--- src/rtl/icache_refill.sv ---
// Instruction-cache refill engine: turns a fetch miss into one AXI4 INCR read
// burst for the whole line and streams each returned beat into the cache arrays.
module icache_refill #(
  parameter int B = 64,
  parameter int b = 3,
  parameter int y = 3,
  parameter int N = 2,
  localparam int WW = (N > 1) ? $clog2(N) : 1
) (
  input  logic          clk,
  input  logic          reset,
  input  logic          miss_req,
  input  logic [63:0]   miss_addr,
  input  logic [WW-1:0] victim_way,
  output logic          m_axi_arvalid,
  input  logic          m_axi_arready,
  output logic [63:0]   m_axi_araddr,
  output logic [7:0]    m_axi_arlen,
  output logic [2:0]    m_axi_arsize,
  output logic [1:0]    m_axi_arburst,
  input  logic          m_axi_rvalid,
  output logic          m_axi_rready,
  input  logic [63:0]   m_axi_rdata,
  input  logic [1:0]    m_axi_rresp,
  input  logic          m_axi_rlast,
  output logic          fill_we,
  output logic [63:0]   fill_addr,
  output logic [WW-1:0] fill_way,
  output logic [b-1:0]  fill_word,
  output logic [63:0]   fill_data,
  output logic          fill_done,
  output logic          fill_err,
  output logic          busy
);

  localparam int BEATS = B / 8;
  localparam logic [b-1:0] LAST_BEAT = b'(BEATS - 1);
  localparam logic [63:0] LINE_MASK = ~((64'd1 << (b + y)) - 64'd1);

  typedef enum logic [1:0] {IDLE, AR, DATA, DONE} state_t;

  state_t        state_q, state_d;
  logic          miss_req_q;
  logic [63:0]   line_addr_q, line_addr_d;
  logic [WW-1:0] way_q, way_d;
  logic [b-1:0]  cnt_q, cnt_d;
  logic          err_q, err_d;
  logic          start;

  // Only a fresh miss starts a refill; a level held high must not retrigger.
  assign start = miss_req & ~miss_req_q;

  always_ff @(posedge clk) begin
    if (reset) begin
      state_q     <= IDLE;
      miss_req_q  <= 1'b0;
      line_addr_q <= '0;
      way_q       <= '0;
      cnt_q       <= '0;
      err_q       <= 1'b0;
    end else begin
      state_q     <= state_d;
      miss_req_q  <= miss_req;
      line_addr_q <= line_addr_d;
      way_q       <= way_d;
      cnt_q       <= cnt_d;
      err_q       <= err_d;
    end
  end

  always_comb begin
    state_d       = state_q;
    line_addr_d   = line_addr_q;
    way_d         = way_q;
    cnt_d         = cnt_q;
    err_d         = err_q;
    m_axi_arvalid = 1'b0;
    m_axi_rready  = 1'b0;
    fill_we       = 1'b0;
    fill_word     = '0;
    fill_data     = '0;
    fill_done     = 1'b0;
    fill_err      = 1'b0;
    case (state_q)
      IDLE: begin
        if (start) begin
          line_addr_d = miss_addr & LINE_MASK;
          way_d       = victim_way;
          cnt_d       = '0;
          err_d       = 1'b0;
          state_d     = AR;
        end
      end
      AR: begin
        m_axi_arvalid = 1'b1;
        if (m_axi_arready) begin
          cnt_d   = '0;
          state_d = DATA;
        end
      end
      DATA: begin
        m_axi_rready = 1'b1;
        if (m_axi_rvalid) begin
          fill_we   = 1'b1;
          fill_word = cnt_q;
          fill_data = m_axi_rdata;
          cnt_d     = cnt_q + 1'b1;
          if (m_axi_rresp != 2'b00) err_d = 1'b1;
          // A line always ends after BEATS beats or at rlast, whichever first;
          // any disagreement between the two marks the line bad.
          if (cnt_q == LAST_BEAT) begin
            if (!m_axi_rlast) err_d = 1'b1;
            state_d = DONE;
          end else if (m_axi_rlast) begin
            err_d   = 1'b1;
            state_d = DONE;
          end
        end
      end
      DONE: begin
        fill_done = 1'b1;
        fill_err  = err_q;
        state_d   = IDLE;
      end
      default: state_d = IDLE;
    endcase
  end

  assign m_axi_araddr  = line_addr_q;
  assign m_axi_arlen   = 8'(BEATS - 1);
  assign m_axi_arsize  = 3'd3;
  assign m_axi_arburst = 2'b01;
  assign fill_addr     = line_addr_q;
  assign fill_way      = way_q;
  assign busy          = (state_q != IDLE);

endmodule

--- config.mk ---
export PLATFORM = ihp-sg13g2
export DESIGN_NAME = icache_refill
export DESIGN_NICKNAME = d
export VERILOG_FILES = /design/src/rtl/icache_refill.sv
export SDC_FILE = /design/constraint.sdc
export NUM_CORES = 1
export LEC_CHECK = 0
export ABC_AREA = 1
export BUFFER_PORTS_ARGS = -buffer_cell sg13g2_buf_1
export CAP_MARGIN = 25
export CORE_ASPECT_RATIO = 0.6
export CORE_UTILIZATION = 41
export DETAILED_ROUTE_END_ITERATION = 7
export PLACE_DENSITY = 0.78
export SETUP_SLACK_MARGIN = 0.2
export SKIP_CTS_REPAIR_TIMING = 1
export SYNTH_ARGS = -nofsm -noshare
export SYNTH_HDL_FRONTEND = slang
export SYNTH_SLANG_ARGS = --single-unit
--- constraint.sdc ---
create_clock -name clk -period 0.95 [get_ports clk]
set_input_delay 0.0475 -clock clk [delete_from_list [all_inputs] [get_ports clk]]
set_output_delay 0.0475 -clock clk [all_outputs]
set_load 0.02 [all_outputs]
# Yosys cells after proc, flatten, opt, wreduce, memory -nomap -nowiden
# Cells that the tools add are included.
# classes
n_addsub	1
mul	0
n_div	0
order_cmp	0
eq_ne	8
shifts	0
muxes	27
n_bitwise	2
reduce_logical	9
# op_table
operator	count
64-bit two-way mux	2
3-bit two-way mux	5
1-bit two-way mux	12
2-bit two-way mux	5
3-bit one-hot mux with 3 select lines	1
2-bit one-hot mux with 4 select lines	1
4-bit AND reduction	2
2-bit inequality test, second input constant	3
2-bit nonzero test	3
2-bit equality test, second input constant	2
3-bit by 1-bit adder with 3-bit output, second input constant	1
3-bit equality test, second input constant	1
3-bit inequality test, second input constant	1
3-bit AND reduction	1
3-bit nonzero test	1
2-bit by 1-bit equality test with 1-bit output, second input constant	1
2-bit zero test	1
1-bit one-hot mux with 2 select lines	1
2-bit AND reduction	1
1-bit bitwise AND	1
1-bit NOT	1
# totals
reg_bits	66
latch_bits	0
ram_bits	0
mem_bits_ro	0
out_inout_bits	215
elab_cells	53
mem_count	0

# Depth between registers and ports, before layout
# Gate-level depths: netlist of run 1.
# logic_depth
word_depth	6
mapped_depth	7
depth_no_buf	7

# Least setup slack after synthesis of run 1
# OpenSTA, ideal clock, no wires.
# synth_timing
kind	reg-to-output
from	register state_q[1]
to	output fill_data[11]
arrival_ps	892
setup_slack_ps	11
stages_incl_launch_ff	8
path_buffers	3
cell_sequence	dfrbpq_1 inv_1 nor2_2 nand2_1 buf_4 buf_8 buf_4 nor2b_1
# synth_between
elab_chain_cells	2
# synth_lines
item	line_no	source
from (decl)	42	state_t state_q, state_d;
from (signal assigned)	62	state_q <= state_d;
2-bit equality test	84	case (state_q)
64-bit two-way mux	84	
to (decl)	30	output logic [63:0] fill_data,
# No other way between the ends.

# Final worst setup path of run 1
# layout_timing
from	register state_q[0]
to	output fill_data[40]
# Same word-level chain as after synthesis.

==> run_results.csv, run 1 <==
group,metric,value,unit
yosys,ys_top_cells_by_area,"dfrbpq_1, buf_1, nor2b_1",
timing,fin_crit_sh,130,%
placement,routabilityCongestion,0.760,
floorplan,rows,25,
clock_tree,cts.sink_count,66,
timing,worst_pin_slew,273,ps
worst_setup_path,timing.rr.end,"cnt_q[0]",
finish,antennaDiodeCount,0,
yosys,synth-seq-cells,66,
global_routing,overflow,0,
worst_setup_path,worstSetupPathType,"reg -> out",
global_routing,grt_max_degree,17,
worst_setup_path,cpPeakStageDelay,190,ps
worst_setup_path,path_buf_inv,4,
timing,period_needed,1230,ps
worst_setup_path,r2r_start,"state_q[0]",
timing,slew_viol_final,0,
timing,holdWs,-11.0,ps
timing,worst_slack,-284,ps
worst_setup_path,worst_path_most_repeated_cell,"buf_8",
finish,nFillCells,512,
pwr,ir_drop,10.5,mV
floorplan,num_tap_cells,0,
drt,vias_per_cell,4.98,
worst_setup_path,path_cells,"buf_8 > nor2_2 > nand2_2 > buf_8 > buf_8 > nor2b_1 > buf_2",
drt,vias,4704,
yosys,yosys_most_used_dff,"dfrbpq_1",
worst_setup_path,r2r_slack,-260,ps
finish,fin_nets,1068,
drt,post_drt_wl_per_cell,29.6,um
floorplan,coreArea,15500,um^2
worst_setup_path,crit_path_end_kind,"primary output",
clock_tree,cts-root-buf,"buf_8",
timing,rsz0062_at_grt,"yes",
drt,drt_iter0_markers,335,
yosys,yosys_warnings,1,
finish,area_delta_synth_final,91.2,%
yosys,yosysUniqueCellTypes,22,
global_routing,grt_pass1_wl,30900,um
worst_setup_path,cp_max_fo,7,
drt,ant_nets,0,
flow_run,maxCapViolCount,0,
floorplan,start_util,43.0,%
worst_setup_path,critPathSlowestCell,"dfrbpq_2",
yosys,yosysMostFrequentCell,"buf_1",
drt,drc,0,
outcome,outcome,"complete, but fails checks",
outcome,failed_checks,"negative hold slack, max-fanout violations, negative setup slack",
timing,hold_violations,4,
drt,wirelength,27900,um
clock_tree,cts_tree,"done",
worst_setup_path,cp.arrival,1190,ps
timing,drv_fanout,1,
worst_setup_path,startpoint,"state_q[0]",
yosys,yosysTopAreaCell,"dfrbpq_1",
placement,dp_cells,837,
floorplan,die-area,26700,um^2
timing,setup_viol,136,
timing,fmax,810,MHz
floorplan,io_pins,352,
yosys,synth_top_area_share,48.4,%
timing,relSlewSlack,89.1,%
worst_hold_path,hold_end,"fill_addr[7]",
finish,final_core_util,82.3,%
placement,port_buffers,320,
finish,finalNonFillerCells,944,
floorplan,die_x,200,um
global_routing,grt_usage,10.4,%
clock_tree,cts_buffers,17,
finish,drive_gt1_share,24.0,%
yosys,syn_avg_cell_area,14.0,um^2
floorplan,die_h,134,um
worst_hold_path,hold_class,"in -> reg",
worst_setup_path,startpoint_type,"flip-flop",
clock_tree,clockBufferDepth,2,
timing,clock_skew,6.98,ps
clock_tree,path_clk_slew,30,ps
placement,dp_hpwl,18800,um
worst_hold_path,whs_path_depth,3,
yosys,ys_seq_area_share,48.4,%
worst_hold_path,hp-start,"miss_addr[7]",
pwr,leakage,331,nW
clock_tree,htreeDepth,4,
clock_tree,insertion_delay,290,ps
pwr,pwr_density_cell,784,nW/um^2
worst_setup_path,cp.required,900,ps
global_routing,grt_pass1_vias,4092,
drt,drtPass1Iterations,4,
yosys,syn_inst,476,
global_routing,antenna_found_initial,0,
yosys,synth_top_cells_by_count,"buf_1, inv_1, nor2b_1, dfrbpq_1",
worst_setup_path,path_delay_family,"buffers and inverters",
yosys,synth_area,6680,um^2
worst_setup_path,reg2reg_depth,11,
how the worst max path moves through the flow:
stage	cells after the start	endpoint
floorplan	7	fill_word[1]
global placement	7	fill_data[11]
detailed placement	7	fill_data[12]
CTS	7	fill_data[12]
global route	7	fill_data[17]
finish	7	fill_data[40]
worst reg2reg max path, stage delays in order, from the launching register on:
cell	delay, ps
dfrbpq_2	190
buf_8	80
buf_1	80
buf_8	80
buf_16	70
inv_4	30
nor3_2	40
nor2_2	100
nand3_1	170
nor2b_1	120
buf_1	100
nor2_1	30
final cells by class:
class	instances	area [um^2]	share of cell area, %
repair buffers	458	5250	41.2
flip-flops and latches	66	3240	25.4
multi-input cells	226	2380	18.6
clock buffers	18	757	5.93
tie cells	91	660	5.18
inverters	71	397	3.11
clock inverters	14	76.2	0.597
flip-flops by register name (all words and copies together) (netlist names):
register	cells
cnt_q	3
err_q	1
fill_addr	58
fill_way	1
miss_req_q	1
state_q	2
kinds of logic (layout without fill, tap and decap cells):
logic type / count (synthesis) / in the layout / synth area share (%)
compound gates: 124 / 124 / 16.9
xor+xnor: 1 / 1 / 0.217
buf+inv: 182 / 561 / 20.8
flops: 66 / 66 / 48.4
other cells: 2 / 91 / 0.217
simple gates: 101 / 101 / 13.5
per-stage QoR:
step           power [mW]  area, um^2  setup WS [ps]  setup TNS (ps)
2_1_floorplan        5.33        7770           97.4               0
3_3_place_gp         5.75        9560           19.0               0
3_5_place_dp         5.79        9560          -26.1            -196
4_1_cts              9.45       10400           -346          -19430
5_1_grt              10.4       12800           -341          -29480
6_report             10.0       12800           -284          -22490
cells in the final DEF, fill, tap and decap left out:
master           n
inv_1           81
dlygate4sd3_1   54
nor2b_1          9
buf_8           60
or2_1            1
nor2_2           7
xnor2_1          1
nand4_1          3
nor4_2           1
dfrbpq_2         2
buf_2           42
nor3_2           1
inv_4            1
dfrbpq_1        64
o21ai_1         62
a21oi_1         49
nand2_2          2
nand2b_1         1
tielo           19
nor2b_2         62
nand2_1          7
nor2_1           3
a21oi_2         13
nand3b_1         1
buf_16          25
tiehi           72
nand3_1          2
buf_4            8
nor3_1           1
buf_1          287
inv_2            3
routing by layer:
layer / track usage (%) / routed length [um] / part of all wire, %
Metal2: 23.7 / 14400 / 52
Metal3: 18.4 / 12400 / 44
Metal4: 0.135 / 1110 / 4.0
Metal5: 0 / 16 / 0.057
report_power, final:
part	switching, mW	internal (mW)
sequential	0.132	4.11
combinational	1.13	1.01
clock	1.06	2.57
total	2.32	7.69
Power figures use the tool's default switching activity.
==> run 2: changes to the inputs <==
--- a/config.mk
+++ b/config.mk
@@ -9,9 +9,9 @@
 export BUFFER_PORTS_ARGS = -buffer_cell sg13g2_buf_1
 export CAP_MARGIN = 25
 export CORE_ASPECT_RATIO = 0.6
-export CORE_UTILIZATION = 41
+export CORE_UTILIZATION = 37
 export DETAILED_ROUTE_END_ITERATION = 7
-export PLACE_DENSITY = 0.78
+export PLACE_DENSITY = 0.74
 export SETUP_SLACK_MARGIN = 0.2
 export SKIP_CTS_REPAIR_TIMING = 1
 export SYNTH_ARGS = -nofsm -noshare
==> constraint.sdc (replaced) <==
create_clock -name clk -period 1.08 [get_ports clk]
set_input_delay 0.054 -clock clk [delete_from_list [all_inputs] [get_ports clk]]
set_output_delay 0.054 -clock clk [all_outputs]
set_load 0.02 [all_outputs]
==> run 2 against run 1 <==
- the run still ends with negative hold slack, max-fanout violations, negative setup slack unresolved
- global-route usage down 1.2 points
- final cell count is 1.1% lower
- utilization shrank 16 points
- clock-buffer cell count did not move
- sequential cell count unchanged
- sequential power shrank 12%
- final area down 8.5%
- sequential share of layout area increased by 2.4 points
- clock power shrank 12%
- wire length is 11% lower
- register-to-register slack better by 160 ps
- setup slack gained 160 ps
- critical path type unchanged
- largest cell class unchanged
- highest routed layer is now Metal4
==> run_results.csv, run 2 (synthesis results as in run 1) <==
group,metric,value,unit
outcome,outcome,"complete, but fails checks",
outcome,failed_checks,"negative hold slack, max-fanout violations, negative setup slack",
pwr,intPower,6.53,mW
pwr,ir_drop,12.4,mV
global_routing,antenna_found_initial,0,
global_routing,grt_max_degree,17,
clock_tree,cts.sink_count,66,
timing,slew_viol_final,0,
drt,vias_per_cell,4.67,
floorplan,start_util,37.8,%
floorplan,die_x,208,um
worst_hold_path,hold_class,"in -> reg",
timing,relSlewSlack,92.2,%
floorplan,rows,27,
placement,dp_slack,30.4,ps
pwr,p_total,8.48,mW
global_routing,grt_usage,9.26,%
worst_setup_path,cp_max_fo,8,
clock_tree,clockBufferDepth,2,
placement,dp_hpwl,18400,um
timing,period_needed,1200,ps
finish,antennaDiodeCount,0,
worst_hold_path,hp-start,"miss_addr[37]",
worst_setup_path,worstSetupPathType,"reg -> out",
drt,ant_nets,0,
finish,fin_nets,1058,
worst_setup_path,startpoint_type,"flip-flop",
timing,fmax,831,MHz
timing,setup_viol,63,
drt,vias,4360,
placement,port_buffers,320,
floorplan,die-area,29000,um^2
global_routing,grt_pass1_wl,29800,um
finish,largest_reg_flops,58,
timing,setup_tns,-4610,ps
worst_setup_path,startpoint,"state_q[1]",
floorplan,die_h,139,um
timing,worst_pin_slew,195,ps
pwr,pwr_density_cell,726,nW/um^2
drt,drc,0,
worst_setup_path,cp.arrival,1150,ps
worst_setup_path,crit_path_end_kind,"primary output",
timing,rsz0062_at_grt,"yes",
clock_tree,htreeDepth,4,
floorplan,coreArea,17600,um^2
placement,routabilityCongestion,0.726,
worst_setup_path,r2r_start,"state_q[1]",
drt,wirelength,25000,um
timing,clock_skew,10.5,ps
timing,holdWs,-15.9,ps
clock_tree,path_clk_slew,30,ps
drt,post_drt_wl_per_cell,26.7,um
flow_run,maxCapViolCount,0,
clock_tree,cts_buffers,17,
placement,dp_cells,824,
pwr,p_clk_share,37.8,%
pwr,sequentialPowerShare,44.0,%
clock_tree,cts_tree,"done",
clock_tree,cts-root-buf,"buf_8",
pwr,leakage,473,nW
finish,area_delta_synth_final,74.9,%
floorplan,num_tap_cells,0,
finish,finalNonFillerCells,934,
pwr,switching_share,22.9,%
clock_tree,insertion_delay,290,ps
worst_setup_path,cp.required,1030,ps
timing,worst_slack,-123,ps
timing,fin_crit_sh,111,%
drt,drt_iter0_markers,252,
finish,drive_gt1_share,19.3,%
finish,final_cell_mix,"buf_1, inv_1, buf_2, tiehi, dfrbpq_1",
drt,drtPass1Iterations,4,
pwr,power.switching,1.94,mW
timing,drv_fanout,1,
timing,hold_violations,7,
floorplan,io_pins,352,
global_routing,overflow,0,
global_routing,grt_pass1_vias,4029,
finish,final_common_cell,"buf_1",
pwr,p_comb_share,18.2,%
## run 2: changes by cell type in the layout (fill, tap and decap cells not counted), moves of 12 or more
cell     delta
buf_4      +12
buf_2      +33
buf_8      -43
nor2b_2    -27
nor2b_1    +27
## run 2: layout make-up
cell class	count	area (um^2)
fillers	877	5960
repair buffers	448	4340
flip-flops and latches	66	3240
multi-input cells	226	2210
clock buffers	18	757
tie cells	91	660
inverters	71	392
clock inverters	14	76.2
## run 2: worst paths after layout
kind | endpoint | slack (ps) | depth (start not counted)
worst max-delay path | fill_data[62] | -120 | 7
worst min-delay path | fill_addr[37] | -20 | 3
worst max register to register | cnt_q[1] | -100 | 13
worst min register to register | fill_way | 290 | 2
## run 2: through the flow
stage               hold slack (ps)  util, %  instance area [um^2]
finish                        -15.9     66.2                 11700
detailed placement              227     52.3                  9230
global route                   1.96     66.2                 11700
CTS                           -76.0     57.1                 10100
floorplan                       107        -                  7440
global placement                229     52.3                  9230
## run 2: worst max-delay path, cell delays in order, from the launching register on
cell and delay, ps:
dfrbpq_2 210, inv_4 40, nor2_2 80, nand2_2 90, buf_8 110, buf_2 130
nor2b_1 90, buf_2 120
## run 2: metal layers
| layer | GRT usage (%) | wire (um) |
|---|---|---|
| Metal3 | 17.2 | 11900 |
| Metal2 | 20.0 | 12100 |
| Metal4 | 0 | 925 |
| Metal5 | 0 | 0 |
## run 2: power by group through the flow
| stage | clock network, mW | registers [mW] | logic, mW |
|---|---|---|---|
| after floorplan | 0 | 3.85 | 0.768 |
| after global placement | 0 | 3.74 | 1.24 |
| after detailed placement | 0 | 3.75 | 1.26 |
| after CTS | 3.25 | 3.73 | 1.26 |
| after global routing | 3.38 | 3.75 | 1.67 |
| final | 3.20 | 3.73 | 1.54 |
